This run uses the ASAP7 PDK with modified .lib files. The gates' delay, capacitance and power values were changed, so the results differ from those of the original ASAP7. The other PDK files (.lef, .gds, wire RC) are unchanged.

[src/rtl/seg_scan_driver.sv]
// seg_scan_driver: time-multiplexed N-digit 7-segment driver with DP, blink, ghost blanking and frame snapshots.
// Optional LEAD_ZERO_BLANK_EN: suppress segments of digits above the most significant nonzero code.
module seg_scan_driver #(
   parameter int DIGITS       = 4,
   parameter int SCAN_DIV     = 50000,
   parameter int BLANK_CYC    = 500,
   parameter int BLINK_FRAMES = 100
) (
   input  logic                  clk,
   input  logic                  rst_n,
   input  logic                  en,
   input  logic [4*DIGITS-1:0]   code_in,
   input  logic [DIGITS-1:0]     dot_in,
   input  logic [DIGITS-1:0]     blink_in,
   output logic [0:7]            seg_out,
   output logic [DIGITS-1:0]     an_n,
   output logic                  frame_tick
);
   localparam int CW = $clog2(SCAN_DIV);
   localparam int IW = DIGITS > 1 ? $clog2(DIGITS) : 1;
   localparam int FW = BLINK_FRAMES > 1 ? $clog2(BLINK_FRAMES) : 1;
   localparam logic [CW-1:0] C_LAST  = CW'(SCAN_DIV - 1);
   localparam logic [CW-1:0] C_BLANK = CW'(BLANK_CYC);
   localparam logic [IW-1:0] I_LAST  = IW'(DIGITS - 1);
   localparam logic [FW-1:0] F_LAST  = FW'(BLINK_FRAMES - 1);

   logic [CW-1:0]       cnt;
   logic [IW-1:0]       idx;
   logic [FW-1:0]       fcnt;
   logic                hidden, first;
   logic [4*DIGITS-1:0] snap_code;
   logic [DIGITS-1:0]   snap_dot, snap_blink, show;
   logic [3:0]          cur_code;
   logic                cur_dot, cur_blink, cur_show, slot_end, wrap, blank;
   logic [6:0]          seg7;

   always_comb begin
      cur_code  = '0;
      cur_dot   = 1'b0;
      cur_blink = 1'b0;
      cur_show  = 1'b0;
      for (int i = 0; i < DIGITS; i++)
         if (idx == IW'(i)) begin
            cur_code  = snap_code[4*i +: 4];
            cur_dot   = snap_dot[i];
            cur_blink = snap_blink[i];
            cur_show  = show[i];
         end
   end

`ifdef LEAD_ZERO_BLANK_EN
   logic keep;
   // Scan from the top digit down; once a nonzero code is seen every lower digit is shown.
   always_comb begin
      keep = 1'b0;
      show = '0;
      for (int i = DIGITS - 1; i >= 0; i--) begin
         keep    = keep | (|snap_code[4*i +: 4]) | (i == 0);
         show[i] = keep;
      end
   end
`else
   assign show = '1;
`endif

   always_comb
      case (cur_code)
         4'd0:    seg7 = 7'b0000001;
         4'd1:    seg7 = 7'b1001111;
         4'd2:    seg7 = 7'b0010010;
         4'd3:    seg7 = 7'b0000110;
         4'd4:    seg7 = 7'b1001100;
         4'd5:    seg7 = 7'b0100100;
         4'd6:    seg7 = 7'b0100000;
         4'd7:    seg7 = 7'b0001111;
         4'd8:    seg7 = 7'b0000000;
         4'd9:    seg7 = 7'b0000100;
         4'd10:   seg7 = 7'b0001000;
         4'd11:   seg7 = 7'b1100000;
         4'd14:   seg7 = 7'b0110000;
         4'd15:   seg7 = 7'b1110001;
         default: seg7 = 7'b0011000;
      endcase

   assign slot_end = cnt == C_LAST;
   assign wrap     = en && slot_end && idx == I_LAST;
   assign blank    = !en || cnt < C_BLANK || (hidden && cur_blink);

   always_ff @(posedge clk or negedge rst_n)
      if (!rst_n) begin
         cnt        <= '0;
         idx        <= '0;
         fcnt       <= '0;
         hidden     <= 1'b0;
         first      <= 1'b1;
         snap_code  <= '0;
         snap_dot   <= '0;
         snap_blink <= '0;
         seg_out    <= '1;
         an_n       <= '1;
         frame_tick <= 1'b0;
      end else begin
         first <= 1'b0;
         if (en) begin
            cnt <= slot_end ? '0 : cnt + 1'b1;
            if (slot_end) idx <= idx == I_LAST ? '0 : idx + 1'b1;
         end
         if (wrap) begin
            fcnt <= fcnt == F_LAST ? '0 : fcnt + 1'b1;
            if (fcnt == F_LAST) hidden <= !hidden;
         end
         if (first || wrap) begin
            snap_code  <= code_in;
            snap_dot   <= dot_in;
            snap_blink <= blink_in;
         end
         frame_tick <= wrap;
         an_n       <= blank ? '1 : ~(DIGITS'(1) << idx);
         seg_out    <= blank ? '1 : {cur_show ? seg7 : 7'h7F, ~cur_dot};
      end
endmodule

[config.mk]
export PLATFORM = asap7
export DESIGN_NAME = seg_scan_driver
export DESIGN_NICKNAME = d
export VERILOG_FILES = /design/src/rtl/seg_scan_driver.sv
export SDC_FILE = /design/constraint.sdc
export NUM_CORES = 1
export LEC_CHECK = 0
export BUFFER_PORTS_ARGS = -buffer_cell BUFx2_ASAP7_75t_R
export CORE_ASPECT_RATIO = 0.8
export CORE_UTILIZATION = 30
export CORNER = WC
export CTS_CLUSTER_SIZE = 20
export DETAILED_ROUTE_END_ITERATION = 8
export PLACE_DENSITY_LB_ADDON = 0.08
export SLEW_MARGIN = 20
export SYNTH_ARGS = -nofsm -noshare
export SYNTH_HDL_FRONTEND = slang
export SYNTH_SLANG_ARGS = --single-unit
export WC_NLDM_LIB_FILES = /design/modified/asap7sc7p5t_AO_RVT_SS_nldm_211120.lib /design/modified/asap7sc7p5t_INVBUF_RVT_SS_nldm_220122.lib /design/modified/asap7sc7p5t_OA_RVT_SS_nldm_211120.lib /design/modified/asap7sc7p5t_SIMPLE_RVT_SS_nldm_211120.lib /design/modified/asap7sc7p5t_SEQ_RVT_SS_nldm_220123.lib
[constraint.sdc]
# times in ps, capacitances in fF
create_clock -name clk -period 645 [get_ports clk]
set_input_delay 129 -clock clk [delete_from_list [all_inputs] [get_ports clk]]
set_output_delay 129 -clock clk [all_outputs]
set_load 1 [all_outputs]
[asap7_excerpts/config.mk]
# Some lines of asap7/config.mk
# A value set with ?= is a default, which the design's own settings replace.
export DONT_USE_CELLS          = *x1p*_ASAP7* *xp*_ASAP7*
export DONT_USE_CELLS          += SDF* ICG*
export PLACE_DENSITY ?= 0.60
export MIN_ROUTING_LAYER       ?= M2
export MIN_CLK_ROUTING_LAYER   ?= M4
export MAX_ROUTING_LAYER       ?= M7
[asap7_excerpts/tech.lef]
# Some lines of asap7/lef/asap7_tech_1x_201209.lef
LAYER M1
  TYPE ROUTING ;
  DIRECTION VERTICAL ;
  PITCH 0.036 ;
  WIDTH 0.018 ;
END M1
LAYER M2
  TYPE ROUTING ;
  DIRECTION HORIZONTAL ;
  WIDTH 0.018 ;
  PITCH 0.045 0.036 ;
END M2
LAYER M3
  TYPE ROUTING ;
  DIRECTION VERTICAL ;
  PITCH 0.036 ;
  WIDTH 0.018 ;
END M3
LAYER M4
  TYPE ROUTING ;
  DIRECTION HORIZONTAL ;
  PITCH 0.048 ;
  WIDTH 0.024 ;
END M4
LAYER M5
  TYPE ROUTING ;
  DIRECTION VERTICAL ;
  PITCH 0.048 ;
  WIDTH 0.024 ;
END M5
LAYER M6
  TYPE ROUTING ;
  DIRECTION HORIZONTAL ;
  PITCH 0.064 ;
  WIDTH 0.032 ;
END M6
LAYER M7
  TYPE ROUTING ;
  DIRECTION VERTICAL ;
  PITCH 0.064 ;
  WIDTH 0.032 ;
  TYPE ROUTING ;
  DIRECTION VERTICAL ;
END M7
# Some lines of asap7/lef/asap7sc7p5t_28_R_1x_220121a.lef
SITE asap7sc7p5t
  CLASS CORE ;
  SIZE 0.054 BY 0.270 ;
END asap7sc7p5t
[asap7_excerpts/setRC.tcl]
# Some lines of asap7/setRC.tcl
# Resistance in kohm and capacitance in fF, per um of wire. Final timing uses extracted values instead.
set_layer_rc -layer M2 -resistance 4.62311E-02 -capacitance 1.84542E-01
set_layer_rc -layer M3 -resistance 3.63251E-02 -capacitance 1.53955E-01
set_layer_rc -layer M4 -resistance 2.03083E-02 -capacitance 1.89434E-01
set_layer_rc -layer M5 -resistance 1.93005E-02 -capacitance 1.71593E-01
set_layer_rc -layer M6 -resistance 1.18619E-02 -capacitance 1.76146E-01
set_layer_rc -layer M7 -resistance 1.25311E-02 -capacitance 1.47030E-01
set_wire_rc -signal -resistance 3.23151E-02 -capacitance 1.73323E-01
set_wire_rc -clock -resistance 5.13971E-02 -capacitance 1.44549E-01
[asap7_excerpts/modified/cells.lib]
/* modified .lib: these are not the original PDK's values */
/* Excerpt of the modified library that the flow read. Cells: for some kinds of gate, the type with
   the most total area after synthesis (run 1). Some cells of the worst setup path after layout (run
   1) are included. Delay tables are given for some arcs of that path, cut to the rows and columns
   near its slews and loads. Further tables are examples, with their first few index points only.
   Units and nominal conditions, the same in each file, are given once. Other cells, attributes and
   tables are omitted. */
/* /design/modified/asap7sc7p5t_AO_RVT_SS_nldm_211120.lib (modified) */
library (asap7sc7p5t_AO_RVT_SS_nldm_211120) {
  delay_model : table_lookup;
  capacitive_load_unit (1,ff);
  leakage_power_unit : "1pW";
  time_unit : "1ps";
  voltage_unit : "1V";
  input_threshold_pct_fall : 50;
  input_threshold_pct_rise : 50;
  nom_voltage : 0.63;
  output_threshold_pct_fall : 50;
  output_threshold_pct_rise : 50;
  slew_lower_threshold_pct_fall : 10;
  slew_lower_threshold_pct_rise : 10;
  slew_upper_threshold_pct_fall : 90;
  slew_upper_threshold_pct_rise : 90;
  lu_table_template (delay_template_7x7_x1) {
    variable_1 : input_net_transition;
    variable_2 : total_output_net_capacitance;
  }
  power_lut_template (power_template_7x7_x1) {
    variable_1 : input_transition_time;
    variable_2 : total_output_net_capacitance;
  }
  cell (AO21x1_ASAP7_75t_R) {
    area : 0.08748;
    leakage_power () {
      value : 1531.75;
    }
    pin (Y) {
      direction : output;
      function : "(A1 * A2) + (B)";
      timing () {
        related_pin : "A1";
        timing_sense : positive_unate;
        timing_type : combinational;
        cell_rise (delay_template_7x7_x1) {
          index_1 ("5, 10, 20");
          index_2 ("0.72, 1.44, 2.88");
          values ( \
            "24.7757, 30.0478, 39.7611", \
            "26.0436, 31.3188, 41.0306", \
            "28.4957, 33.7365, 43.4516" \
          );
        }
      }
      internal_power () {
        related_pin : "B";
        when : "(!A1 * !A2)";
        rise_power (power_template_7x7_x1) {
          index_1 ("5, 10, 20");
          index_2 ("0.72, 1.44, 2.88");
          values ( \
            "0.0949525, 0.0980674, 0.100448", \
            "0.0922021, 0.0954375, 0.0980429", \
            "0.087145, 0.0900077, 0.0932492" \
          );
        }
      }
    }
    pin (A1) {
      direction : input;
      capacitance : 0.44762;
    }
    pin (A2) {
      direction : input;
      capacitance : 0.459579;
    }
    pin (B) {
      direction : input;
      capacitance : 0.460353;
    }
  }
}
/* /design/modified/asap7sc7p5t_INVBUF_RVT_SS_nldm_220122.lib (modified) */
library (asap7sc7p5t_INVBUF_RVT_SS_nldm_211120) {
  lu_table_template (delay_template_7x7_x1) {
    variable_1 : input_net_transition;
    variable_2 : total_output_net_capacitance;
  }
  cell (BUFx2_ASAP7_75t_R) {
    area : 0.0729;
    leakage_power () {
      value : 2809.99;
    }
    pin (Y) {
      direction : output;
      function : "A";
      timing () {
        related_pin : "A";
        timing_sense : positive_unate;
        timing_type : combinational;
        cell_rise (delay_template_7x7_x1) {
          index_1 ("5, 10, 20");
          index_2 ("1.44, 2.88");
          values ( \
            "42.4684, 51.6864", \
            "45.7693, 55.0285", \
            "52.0208, 61.1965" \
          );
        }
      }
    }
    pin (A) {
      direction : input;
      capacitance : 0.49637;
    }
  }
  cell (INVx1_ASAP7_75t_R) {
    area : 0.04374;
    leakage_power () {
      value : 742.516;
    }
    pin (Y) {
      direction : output;
      function : "!A";
      timing () {
        related_pin : "A";
        timing_sense : negative_unate;
        timing_type : combinational;
        cell_rise (delay_template_7x7_x1) {
          index_1 ("5, 10");
          index_2 ("0.72, 1.44, 2.88");
          values ( \
            "16.5932, 24.4209, 39.8774", \
            "19.5482, 27.4299, 42.9041" \
          );
        }
      }
    }
    pin (A) {
      direction : input;
      capacitance : 0.387773;
    }
  }
}
/* /design/modified/asap7sc7p5t_OA_RVT_SS_nldm_211120.lib (modified) */
library (asap7sc7p5t_OA_RVT_SS_nldm_211120) {
  lu_table_template (delay_template_7x7_x1) {
    variable_1 : input_net_transition;
    variable_2 : total_output_net_capacitance;
  }
  cell (OA211x2_ASAP7_75t_R) {
    area : 0.11664;
    leakage_power () {
      value : 2199.83;
    }
    pin (Y) {
      direction : output;
      function : "(A1 * B * C) + (A2 * B * C)";
      timing () {
        related_pin : "A1";
        timing_sense : positive_unate;
        timing_type : combinational;
        cell_rise (delay_template_7x7_x1) {
          index_1 ("5, 10");
          index_2 ("1.44, 2.88, 5.76");
          values ( \
            "41.239, 48.3507, 60.2551", \
            "42.7513, 49.8456, 61.7644" \
          );
        }
      }
    }
    pin (A1) {
      direction : input;
      capacitance : 0.371065;
    }
    pin (A2) {
      direction : input;
      capacitance : 0.39475;
    }
    pin (B) {
      direction : input;
      capacitance : 0.299252;
    }
    pin (C) {
      direction : input;
      capacitance : 0.307628;
    }
  }
}
/* /design/modified/asap7sc7p5t_SIMPLE_RVT_SS_nldm_211120.lib (modified) */
library (asap7sc7p5t_SIMPLE_RVT_SS_nldm_211120) {
  lu_table_template (delay_template_7x7_x1) {
    variable_1 : input_net_transition;
    variable_2 : total_output_net_capacitance;
  }
  power_lut_template (power_template_7x7_x1) {
    variable_1 : input_transition_time;
    variable_2 : total_output_net_capacitance;
  }
  cell (AND2x2_ASAP7_75t_R) {
    area : 0.08748;
    leakage_power () {
      value : 2371.38;
    }
    pin (Y) {
      direction : output;
      function : "(A * B)";
    }
    pin (A) {
      direction : input;
      capacitance : 0.299822;
    }
    pin (B) {
      direction : input;
      capacitance : 0.32856;
    }
  }
  cell (AND3x1_ASAP7_75t_R) {
    area : 0.08748;
    pin (Y) {
      direction : output;
      function : "(A * B * C)";
      timing () {
        related_pin : "B";
        timing_sense : positive_unate;
        timing_type : combinational;
        cell_rise (delay_template_7x7_x1) {
          index_1 ("40, 80");
          index_2 ("0.72, 1.44");
          values ( \
            "75.7426, 86.2596", \
            "89.5018, 100.463" \
          );
        }
      }
    }
    pin (A) {
      direction : input;
      capacitance : 0.367608;
    }
    pin (B) {
      direction : input;
      capacitance : 0.342459;
    }
    pin (C) {
      direction : input;
      capacitance : 0.34193;
    }
  }
  cell (MAJx2_ASAP7_75t_R) {
    area : 0.13122;
    leakage_power () {
      value : 3013.53;
    }
    pin (Y) {
      direction : output;
      function : "(A * B) + (A * C) + (B * C)";
      timing () {
        related_pin : "A";
        timing_sense : positive_unate;
        timing_type : combinational;
        cell_rise (delay_template_7x7_x1) {
          index_1 ("5, 10");
          index_2 ("1.44, 2.88, 5.76");
          values ( \
            "42.8085, 50.7593, 64.5278", \
            "44.8678, 52.7965, 66.5817" \
          );
        }
      }
    }
    pin (A) {
      direction : input;
      capacitance : 0.51141;
    }
    pin (B) {
      direction : input;
      capacitance : 0.962532;
    }
    pin (C) {
      direction : input;
      capacitance : 0.812011;
    }
  }
  cell (NAND2x1_ASAP7_75t_R) {
    area : 0.08748;
    leakage_power () {
      value : 1580.85;
    }
    pin (Y) {
      direction : output;
      function : "(!A) + (!B)";
      timing () {
        related_pin : "B";
        timing_sense : negative_unate;
        timing_type : combinational;
        cell_rise (delay_template_7x7_x1) {
          index_1 ("40, 80, 160");
          index_2 ("0.72, 1.44");
          values ( \
            "41.821, 53.1917", \
            "55.6993, 71.1551", \
            "74.7021, 96.067" \
          );
        }
      }
    }
    pin (A) {
      direction : input;
      capacitance : 0.693674;
    }
    pin (B) {
      direction : input;
      capacitance : 0.693333;
    }
  }
  cell (NOR2x1_ASAP7_75t_R) {
    area : 0.08748;
    leakage_power () {
      value : 1758.29;
    }
    pin (Y) {
      direction : output;
      function : "(!A * !B)";
      timing () {
        related_pin : "A";
        timing_sense : negative_unate;
        timing_type : combinational;
        cell_rise (delay_template_7x7_x1) {
          index_1 ("5, 10");
          index_2 ("0.72, 1.44");
          values ( \
            "23.4271, 31.2393", \
            "26.169, 34.0392" \
          );
        }
      }
      internal_power () {
        related_pin : "B";
        rise_power (power_template_7x7_x1) {
          index_1 ("5, 10, 20");
          index_2 ("0.72, 1.44");
          values ( \
            "0.164738, 0.167135", \
            "0.160321, 0.163197", \
            "0.156758, 0.159097" \
          );
        }
      }
    }
    pin (A) {
      direction : input;
      capacitance : 0.73336;
    }
    pin (B) {
      direction : input;
      capacitance : 0.74541;
    }
  }
  cell (OR3x1_ASAP7_75t_R) {
    area : 0.08748;
    leakage_power () {
      value : 2030.94;
    }
    pin (Y) {
      direction : output;
      function : "(A) + (B) + (C)";
    }
    pin (A) {
      direction : input;
      capacitance : 0.46131;
    }
    pin (B) {
      direction : input;
      capacitance : 0.429159;
    }
    pin (C) {
      direction : input;
      capacitance : 0.429596;
    }
  }
  cell (OR4x1_ASAP7_75t_R) {
    area : 0.10206;
    pin (Y) {
      direction : output;
      function : "(A) + (B) + (C) + (D)";
      timing () {
        related_pin : "A";
        timing_sense : positive_unate;
        timing_type : combinational;
        cell_fall (delay_template_7x7_x1) {
          index_1 ("20, 40, 80");
          index_2 ("0.72, 1.44, 2.88");
          values ( \
            "79.0781, 88.5973, 103.858", \
            "86.4307, 95.9347, 111.165", \
            "101.568, 111.304, 126.778" \
          );
        }
      }
    }
    pin (A) {
      direction : input;
      capacitance : 0.46535;
    }
    pin (B) {
      direction : input;
      capacitance : 0.428299;
    }
    pin (C) {
      direction : input;
      capacitance : 0.424917;
    }
    pin (D) {
      direction : input;
      capacitance : 0.440955;
    }
  }
  cell (OR5x1_ASAP7_75t_R) {
    area : 0.11664;
    pin (Y) {
      direction : output;
      function : "(A) + (B) + (C) + (D) + (E)";
      timing () {
        related_pin : "B";
        timing_sense : positive_unate;
        timing_type : combinational;
        cell_fall (delay_template_7x7_x1) {
          index_1 ("40, 80, 160, 320");
          index_2 ("0.72, 1.44");
          values ( \
            "105.327, 116.022", \
            "117.33, 128.042", \
            "134.395, 145.453", \
            "161.71, 173.467" \
          );
        }
      }
      timing () {
        related_pin : "D";
        timing_sense : positive_unate;
        timing_type : combinational;
        cell_fall (delay_template_7x7_x1) {
          index_1 ("20, 40, 80");
          index_2 ("1.44, 2.88, 5.76");
          values ( \
            "120.357, 137.253, 164.522", \
            "125.319, 142.203, 169.49", \
            "133.891, 150.723, 177.988" \
          );
        }
      }
    }
    pin (A) {
      direction : input;
      capacitance : 0.405769;
    }
    pin (B) {
      direction : input;
      capacitance : 0.365181;
    }
    pin (C) {
      direction : input;
      capacitance : 0.363883;
    }
    pin (D) {
      direction : input;
      capacitance : 0.364958;
    }
    pin (E) {
      direction : input;
      capacitance : 0.396203;
    }
  }
  cell (TIEHIx1_ASAP7_75t_R) {
    area : 0.04374;
    leakage_power () {
      value : 1.64764;
    }
    pin (H) {
      direction : output;
      function : "1";
    }
  }
  cell (XOR2x2_ASAP7_75t_R) {
    area : 0.16038;
    leakage_power () {
      value : 5365.19;
    }
    pin (Y) {
      direction : output;
      function : "(A * !B) + (!A * B)";
      timing () {
        related_pin : "A";
        timing_sense : positive_unate;
        timing_type : combinational;
        when : "!B";
        cell_rise (delay_template_7x7_x1) {
          index_1 ("5, 10, 20");
          index_2 ("1.44, 2.88");
          values ( \
            "36.2842, 42.9908", \
            "37.8841, 44.5763", \
            "40.6402, 47.3322" \
          );
        }
      }
    }
    pin (A) {
      direction : input;
      capacitance : 0.847255;
    }
    pin (B) {
      direction : input;
      capacitance : 0.901156;
    }
  }
}
/* /design/modified/asap7sc7p5t_SEQ_RVT_SS_nldm_220123.lib (modified) */
library (asap7sc7p5t_SEQ_RVT_SS_nldm_220123) {
  lu_table_template (delay_template_7x7) {
    variable_1 : input_net_transition;
    variable_2 : total_output_net_capacitance;
  }
  power_lut_template (passive_power_template_7x1) {
    variable_1 : input_transition_time;
  }
  cell (DFFASRHQNx1_ASAP7_75t_R) {
    area : 0.37908;
    leakage_power () {
      value : 4925.4;
    }
    pin (QN) {
      direction : output;
      function : "IQN";
      timing () {
        related_pin : "CLK";
        timing_sense : non_unate;
        timing_type : rising_edge;
        cell_fall (delay_template_7x7) {
          index_1 ("40, 80, 160");
          index_2 ("0.72, 1.44");
          values ( \
            "90.9286, 100.091", \
            "101.724, 110.922", \
            "117.09, 126.274" \
          );
        }
      }
    }
    pin (CLK) {
      direction : input;
      capacitance : 0.412283;
      internal_power () {
        when : "(!D * !RESETN * !SETN * !QN)";
        rise_power (passive_power_template_7x1) {
          index_1 ("5, 10");
          values ( \
            "0.301421, 0.299188" \
          );
        }
      }
    }
    pin (D) {
      direction : input;
      capacitance : 0.50142;
    }
    pin (RESETN) {
      direction : input;
      capacitance : 0.668824;
    }
    pin (SETN) {
      direction : input;
      capacitance : 0.975089;
    }
    ff (IQN,IQNN) {
      clear : "!SETN";
      clocked_on : "CLK";
      next_state : "!D";
      preset : "!RESETN";
    }
  }
}
# results with the modified .lib
; ---- After elaboration in Yosys (flattened, before gate mapping)
; Memories as Yosys holds them, arrays and structs flattened.
; Index checks and enable logic that the tools add are counted.
[op_classes]
add_sub_neg = 3
shifts = 1
n_lt_le_gt_ge = 1
bitwise_logic = 2
n_reduce_logical = 11
mux = 22
n_eq_ne = 5
[ops]
columns = cell, n
row1 = 2-to-1 mux 4 bit, 5
row2 = "adder 16 x 1 -> 16 bit, second input constant", 1
row3 = "equality test 16 bit, second input constant", 1
row4 = "< comparator 16 x 9 -> 1 bit, second input constant", 1
row5 = 2-to-1 mux 16 bit, 1
row6 = 2-to-1 mux 7 bit, 2
row7 = 2-to-1 mux 1 bit, 12
row8 = 2-to-1 mux 8 bit, 1
row9 = "adder 7 x 1 -> 7 bit, second input constant", 1
row10 = "equality test 7 bit, second input constant", 1
row11 = "equality test 2 bit, second input constant", 2
row12 = inverter 4 bit, 1
row13 = AND reduction 2 bit, 2
row14 = "<< shifter 1 x 2 -> 4 bit, first input constant", 1
row15 = logical AND 1 bit, 3
row16 = logical OR 1 bit, 3
row17 = "adder 2 x 1 -> 2 bit, second input constant", 1
row18 = "equality test 2 x 1 -> 1 bit, second input constant", 1
row19 = zero test 1 bit, 2
row20 = zero test 2 bit, 1
row21 = 2-to-1 mux 2 bit, 1
row22 = inverter 1 bit, 1
[word_totals]
wordCells = 57
output_inout_bits = 13
input_bits = 27
n_memories = 1
mem_bits_ro = 112
ff_bits = 64
[memory_table]
columns = memory, depth, word_bits, read_ports, rd_clocked_by_memory_dff, wr, line_no
row1 = (name not given), 16, 7, 1, 0, 0, 67  ; case (cur_code)

; ---- Depth between registers and ports, before layout
; Gate-level depths: netlist (run 1).
[depth]
word_depth = 8
ltp_mapped = 7
depth_no_buf = 6

; ---- Least setup slack after synthesis (run 1)
; Ideal clock, no wire load.
[synth_path]
kind = in2reg
start = in en
end = reg fcnt[6]
path_stages = 7
setup_ps = 34.7
path_buffers = 1
arrival_time_ps = 679.9
path_slack_ps = -69.6
required_time_ps = 610.3
cell_sequence = INVx2 OR5x1 OR5x1 OR4x1 NAND2x1 AND3x1 BUFx3
[synth_via]
elab_chain_cells = 2
[synth_rtl]
columns = item, line_no
row1 = "start, declared", 11  ; input logic en,
row2 = logical AND 1 bit (2 in a row), 86  ; assign wrap = en && slot_end && idx == I_LAST;
row3 = "end signal, assigned", 109  ; fcnt <= fcnt == F_LAST ? '0 : fcnt + 1'b1;
row4 = "end, declared", 29  ; logic [FW-1:0] fcnt;
; Every way passes these cells.
; A chain may end at the register's enable or synchronous reset.

; ---- Final worst setup path (run 1)
[layout_path]
start = reg cnt[0]
end = reg fcnt[6]
[layout_via]
elab_chain_cells = 3
[layout_rtl]
columns = item, line_no
row1 = "start, declared", 27  ; logic [CW-1:0] cnt;
row2 = "start signal, assigned", 105  ; cnt <= slot_end ? '0 : cnt + 1'b1;
row3 = equality test 16 bit, 85  ; assign slot_end = cnt == C_LAST;
row4 = logical AND 1 bit (2 in a row), 86
; Every way passes these cells.

; ---- Use of the excerpt's cells after synthesis (run 1)
[synth_cells_by_type]
columns = cell_type, n, total_area_um2
row1 = DFFASRHQNx1, 64, 24.261
row2 = AO21x1, 39, 3.412
row3 = NOR2x1, 33, 2.887
row4 = XOR2x2, 12, 1.925
row5 = OR3x1, 19, 1.662
row6 = INVx1, 30, 1.312
row7 = OA211x2, 11, 1.283
row8 = BUFx2, 15, 1.094
row9 = AND2x2, 11, 0.962
row10 = NAND2x1, 10, 0.875
row11 = OR5x1, 6, 0.700
row12 = OR4x1, 6, 0.612
row13 = AND3x1, 4, 0.350
row14 = MAJx2, 1, 0.131
row15 = TIEHIx1, 1, 0.044
row16 = other types (13), 43, 5.059
row17 = all cells, 305, 46.569

; ---- Cell delays on the worst setup path of the routed design (run 1)
; Loads are pin plus wire capacitance. Wire resistance can move a delay away from a plain table lookup.
[layout_launch]
kind = reg2reg
launch_clock_arrival_ps = 167.1
[layout_path_arcs]
columns = cell_type, arc, edges, input_wire_delay_ps, in_slew_ps, load_cap_fF, cell_delay_ps, t_out_ps
row1 = DFFASRHQNx1, CLK->QN, rise->fall, 0.0, 49.8, 1.19, 99.5, 266.6
row2 = OR5x1, D->Y, fall->fall, 0.1, 40.2, 3.27, 145.7, 412.5
row3 = OR5x1, B->Y, fall->fall, 0.6, 81.5, 1.43, 128.2, 541.2
row4 = OR4x1, A->Y, fall->fall, 0.2, 52.2, 2.05, 107.0, 648.4
row5 = NAND2x1, B->Y, fall->rise, 0.2, 56.3, 0.42, 42.1, 690.7
row6 = AND3x1, B->Y, rise->rise, 0.0, 52.9, 0.54, 77.6, 768.3
[layout_capture]
arrival_time_ps = 768.4
required_time_ps = 780.2
path_slack_ps = 11.8

# results with the modified .lib
==> results.yml, run 1 <==
hold_path:
  hold_path.class: "in2reg"
  hold_start: "code_in[15]"
  hold_depth: 3
detailed_routing:
  vias_per_cell: 5.69
  detail-route-antenna-nets: 0
  first_pass_iters: 4
  highest_layer: "M5"
  drt_iter0_drc: 44
  wl_m3_um: 358
  post_drt_wl_per_cell_um: 1.53
  num_vias: 3113
  wl_m4_um: 60
  wl_m2_um: 386
  drc: 0
  wl_um: 839
placed_design:
  place_hpwl_um: 618
  gp_congestion: 0.518
  io_buffers: 39
timing:
  max_slew_margin_pct: 34.9
  slew_viol_final: 0
  grt_setup_unrepaired: "yes"
  post-route-period-util_pct: 98.2
  clock_skew_ps: 11.7
  tightest_slew_ps: 208
  period_needed_ps: 633
  fmax_mhz: 1580
  hold_viol: 0
  fin_hold_ws_ps: 49.0
  setup_viol: 0
worst_setup_path:
  crit_path_start: "cnt[0]$_DFFE_PN0P_"
  crit_type: "reg2reg"
  cp-start-kind: "register"
  end_kind: "register"
  cp.arrival_ps: 768
  path_max_fanout: 4
  reg2regPathDepth: 5
  reg2reg_slack_ps: 12
  reg2reg_from: "cnt[0]$_DFFE_PN0P_"
  required_ps: 780
clock_network:
  cts_tree: "done"
  cts_root_buf: "BUFx4"
  htree_levels: 3
  cts_buffer_depth: 2
  numCtsBuffers: 9
  clk_pin_slew_ps: 53
  insertion_delay_ps: 170
  cts_num_sinks: 64
yosys:
  ys_types: 28
  yosysSeqAreaShare_pct: 52.1
  ys_seq_elements: 64
  postSynth.asyncResetShare_pct: 100
  synth_area_leader_cell: "DFFASRHQNx1"
  synth.avg_cell_area_um2: 0.153
  synth_top_cell_area_share_pct: 52.1
  ys.flop_type: "DFFASRHQNx1"
  yosysWarningCount: 1
  syn_area_um2: 46.6
  synth_cells: 305
  yosys-top-cells-area: "DFFASRHQNx1 (52%), AO21x1 (7.3%), NOR2x1 (6.2%)"
die:
  initial_core_util_pct: 31.1
  die_x_um: 15.9
  dieArea_um2: 209
  fp.coreArea_um2: 150
  rows: 40
  pin_count: 40
  die-height_um: 13.1
power_and_ir_drop:
  power_density_nw_per_um2: 4710
  power_uw: 285
  irDropWorstVdd_mv: 1.22
  leakage_uw: 0.731
cells_and_area:
  antenna_cells: 0
  post-route-util_pct: 40.4
  final_nets: 492
  areaGrowthSynthToFinish_pct: 29.9
  drive_above_1_share_pct: 37.0
global_routing:
  grt_remaining_overflow: 0
  grt_pass1_vias: 2911
  grt_max_degree: 38
  grt_pass1_wl_um: 1400
  grtUsageTotal_pct: 5.26
run_status:
  outcome: "finished clean"
run:
  maxCapViolCount: 0
critical path, stage by stage (launching register included):
cell and delay [ps]:
DFFASRHQNx1 100, OR5x1 146, OR5x1 128, OR4x1 107, NAND2x1 42, AND3x1 78
synthesized netlist by cell type, drive strengths merged, types with 2 or more instances:
cell type  instances
DFFASRHQN         64
AND3               4
OR4                6
INV               32
AND4               3
XNOR2              8
AND2              11
OA211             11
NOR2              33
AO21              39
NAND2             10
OR2               11
XOR2              12
NAND3              2
OR5                6
AOI21              3
OR3               19
OAI21              8
BUF               16
final cells by class:
| type | count | area [µm²] |
|---|---|---|
| clock buffer | 12 | 1.47 |
| tie | 65 | 2.84 |
| tap | 80 | 2.33 |
| sequential | 64 | 24.3 |
| inverter | 32 | 1.56 |
| timing repair buffer | 102 | 8.35 |
| multi-input combinational | 191 | 19.6 |
| fill | 787 | 89.4 |
| clock inverter | 1 | 0.0437 |
what timing repair did:
item | 4_1_cts | 5_1_grt
setup endpoints to repair | 3 | 29
setup buffers | 1 | 7
endpoints found under the hold margin | 24 | 4
resized for setup | 0 | 3
hold buffers | 24 | 1
pin swaps | 7 | 8
kinds of logic (layout without fill, tap and decap cells):
family	Yosys count	after routing	share of synthesized area, %
buffers and inverters	48	147	5.60
AOI/OAI and AO/OA	65	65	14.2
and+or+nand+nor	105	105	20.7
DFF	64	64	52.1
adders and majority gates	1	1	0.282
other	2	65	0.188
xor gates and xnor gates	20	20	6.89
cell usage in the layout, fill, tap and decap left out, types with 12 or more instances in the layout:
master,Yosys,routed
BUFx2,15,63
INVx1,30,31
AO21x1,39,39
OR3x1,19,18
XOR2x2,12,12
DFFASRHQNx1,64,64
TIEHIx1,1,64
NOR2x1,33,33
BUFx3,1,34
sequential cells by signal, summed over array words and instances, names as in the netlist:
signal,flops
seg_out,8
snap_dot,4
first,1
fcnt,7
snap_blink,4
snap_code,16
frame_tick,1
cnt,16
idx,2
an_n,4
hidden,1
final timing paths:
path | to
worst min-delay path | snap_code[15]$_DFFE_PN0P_
worst min register to register | fcnt[1]$_DFFE_PN0P_
worst max register to register | fcnt[6]$_DFFE_PN0P_
min in group asynchronous | cnt[13]$_DFFE_PN0P_
worst max-delay path | fcnt[6]$_DFFE_PN0P_
max in group asynchronous | snap_dot[1]$_DFFE_PN0P_
through the flow:
step	std cells	worst slack, ps	setup TNS [ps]	area [µm²]
after CTS	539	-0.595	-0.595	59.6
after global routing	547	-16.9	-122	60.5
final	547	11.8	0	60.5
after floorplan	368	-65.9	-88.4	49.5
after detailed placement	501	-110	-2864	56.3
after global placement	501	-105	-2956	56.3
power breakdown:
part | leakage, µW | internal [µW] | total [µW] | switching [µW]
Clock | 0.0387 | 47.1 | 75.8 | 28.7
Combinational | 0.500 | 45.4 | 71.8 | 25.9
Sequential | 0.193 | 129 | 137 | 7.85
Total | 0.731 | 222 | 285 | 62.5
layer usage:
layer | up-vias | GRT usage, %
M1 | 1262 | -
M2 | 1703 | 13.0
M3 | 120 | 8.72
M4 | 28 | 2.32
M5 | 0 | 2.26
M6 | 0 | 0
M7 | - | 0
Power figures use the tool's default switching activity.
==> run 2, diff against run 1 <==
--- a/config.mk
+++ b/config.mk
@@ -12,6 +12,7 @@
 export CTS_CLUSTER_SIZE = 20
 export DETAILED_ROUTE_END_ITERATION = 8
 export PLACE_DENSITY_LB_ADDON = 0.08
+export RECOVER_POWER = 100
 export SLEW_MARGIN = 20
 export SYNTH_ARGS = -nofsm -noshare
 export SYNTH_HDL_FRONTEND = slang
# results with the modified .lib
==> run 2 against run 1 <==
  * The flow now finishes with violations (max-slew violations)
  * Sequential power barely moved
  * Combinational power fell by 1%
  * Hold slack barely moved
  * Highest routed layer unchanged
==> results.yml, run 2 (synthesized netlist as in run 1, its figures left out) <==
run_status:
  outcome: "finished, violations left"
  violations: "max-slew violations"
cells_and_area:
  final_nets: 492
  reg.largest.list: "cnt (16), snap_code (16), seg_out (8)"
  drive_above_1_share_pct: 37.0
  fin_cells: 547
  layout_common_cells: "BUFx2 (74), DFFASRHQNx1 (64), TIEHIx1 (64)"
  finish.instance_area_um2: 60.2
  regArea_um2: 24.3
  final_common_cell: "BUFx2"
  n_fill_cell: 790
  antenna_cells: 0
  areaGrowthSynthToFinish_pct: 29.2
  multi_input_area_um2: 19.6
clock_network:
  htree_levels: 3
  cts_num_sinks: 64
  cts_buffer_depth: 2
  numCtsBuffers: 9
  cts_root_buf: "BUFx4"
  cts_tree: "done"
  clk_pin_slew_ps: 53
  insertion_delay_ps: 170
detailed_routing:
  drt_iter0_drc: 49
  num_vias: 3128
  vias_per_cell: 5.72
  post_drt_wl_per_cell_um: 1.54
  first_pass_iters: 4
  wl_um: 840
  detail-route-antenna-nets: 0
  drc: 0
worst_setup_path:
  end_kind: "register"
  cp-start-kind: "register"
  path_cells: "OR5x1, OR5x1, OR4x1, NAND2x1, AND3x1"
  cpPeakStageDelay_ps: 146
  crit_type: "reg2reg"
  cp_slowest_cell: "OR5x1"
  reg2regPathDepth: 5
  cp.arrival_ps: 768
  cp_common_cell: "OR5x1"
  path_max_fanout: 4
  required_ps: 780
timing:
  setup_viol: 0
  clock_skew_ps: 11.8
  tightest_slew_ps: 466
  post-route-period-util_pct: 98.1
  grt_setup_unrepaired: "yes"
  period_needed_ps: 633
  fmax_mhz: 1580
  slew_viol_final: 38
  max_slew_margin_pct: -45.6
  hold_viol: 0
power_and_ir_drop:
  leakage_uw: 0.716
  power_density_nw_per_um2: 4720
  irDropWorstVdd_mv: 1.22
die:
  pin_count: 40
  dieArea_um2: 209
  die_x_um: 15.9
  fp.coreArea_um2: 150
  rows: 40
  die-height_um: 13.1
  initial_core_util_pct: 31.1
placed_design:
  placed_area_um2: 56.3
  dp.cells: 501
  io_buffers: 39
  place_hpwl_um: 618
  gp_congestion: 0.518
global_routing:
  grtUsageTotal_pct: 5.26
  grt_remaining_overflow: 0
  grt_pass1_wl_um: 1400
  grt_max_degree: 38
  grt_pass1_vias: 2911
hold_path:
  hold_depth: 3
  hold_path.class: "in2reg"
run:
  maxCapViolCount: 0
==> run 2: changes by cell type in the layout (fill, tap and decap cells not counted) <==
cell / delta
BUFx3: -10
BUFx6f: +1
BUFx12f: -1
BUFx5: -1
BUFx2: +11
==> run 2: what timing repair did <==
action	in CTS	in global routing
gates resized for setup	0	3
setup buffers	1	7
endpoints found under the hold margin	24	4
cloned	0	0
hold buffers	24	1
pin swaps	7	8
endpoints found under the setup margin	3	29
==> run 2: worst max-delay path: cells and delay by family (launching register included) <==
| kind | cells | cell delay [ps] |
|---|---|---|
| simple gates | 5 | 500 |
| flops | 1 | 100 |
==> run 2: metal layers <==
metal	GRT usage, %	routed length, µm
M2	13.0	385
M3	8.72	357
M4	2.32	62
M5	2.26	33
M6	0	0
M7	0	0
==> run 2: area by class of cell <==
class	instances	area share [%]
well taps	80	3.88
clock inverters	1	0.0727
flip-flops and latches	64	40.3
tie cells	65	4.72
clock buffers	12	2.45
repair buffers	102	13.4
inverters	32	2.59
multi-input cells	191	32.6
==> run 2: where the power goes <==
part	switching [µW]	leakage (µW)	internal, µW
Combinational	25.8	0.485	44.5
Clock	28.7	0.0387	47.1
Sequential	7.86	0.193	130
==> run 2: through the flow <==
step                      hold WS, ps  setup TNS, ps  utilization, %  total power, µW  setup slack [ps]
after floorplan                  87.0          -88.4               -              184             -65.9
after global placement            109          -2956            37.6              208              -105
after detailed placement          110          -2864            37.6              208              -110
after CTS                        1.48         -0.595            39.8              286            -0.595
after global routing             33.5           -115            40.2              294             -16.9
final                            49.1              0            40.2              284              12.1
==> run 2: worst paths after layout <==
kind	slack, ps	startpoint	endpoint
min reg2reg	109	fcnt[1]$_DFFE_PN0P_	fcnt[1]$_DFFE_PN0P_
max	12	cnt[0]$_DFFE_PN0P_	fcnt[6]$_DFFE_PN0P_
min	49	code_in[15]	snap_code[15]$_DFFE_PN0P_
max in group asynchronous	199	rst_n	snap_dot[1]$_DFFE_PN0P_
min in group asynchronous	118	rst_n	cnt[13]$_DFFE_PN0P_
max reg2reg	12	cnt[0]$_DFFE_PN0P_	fcnt[6]$_DFFE_PN0P_
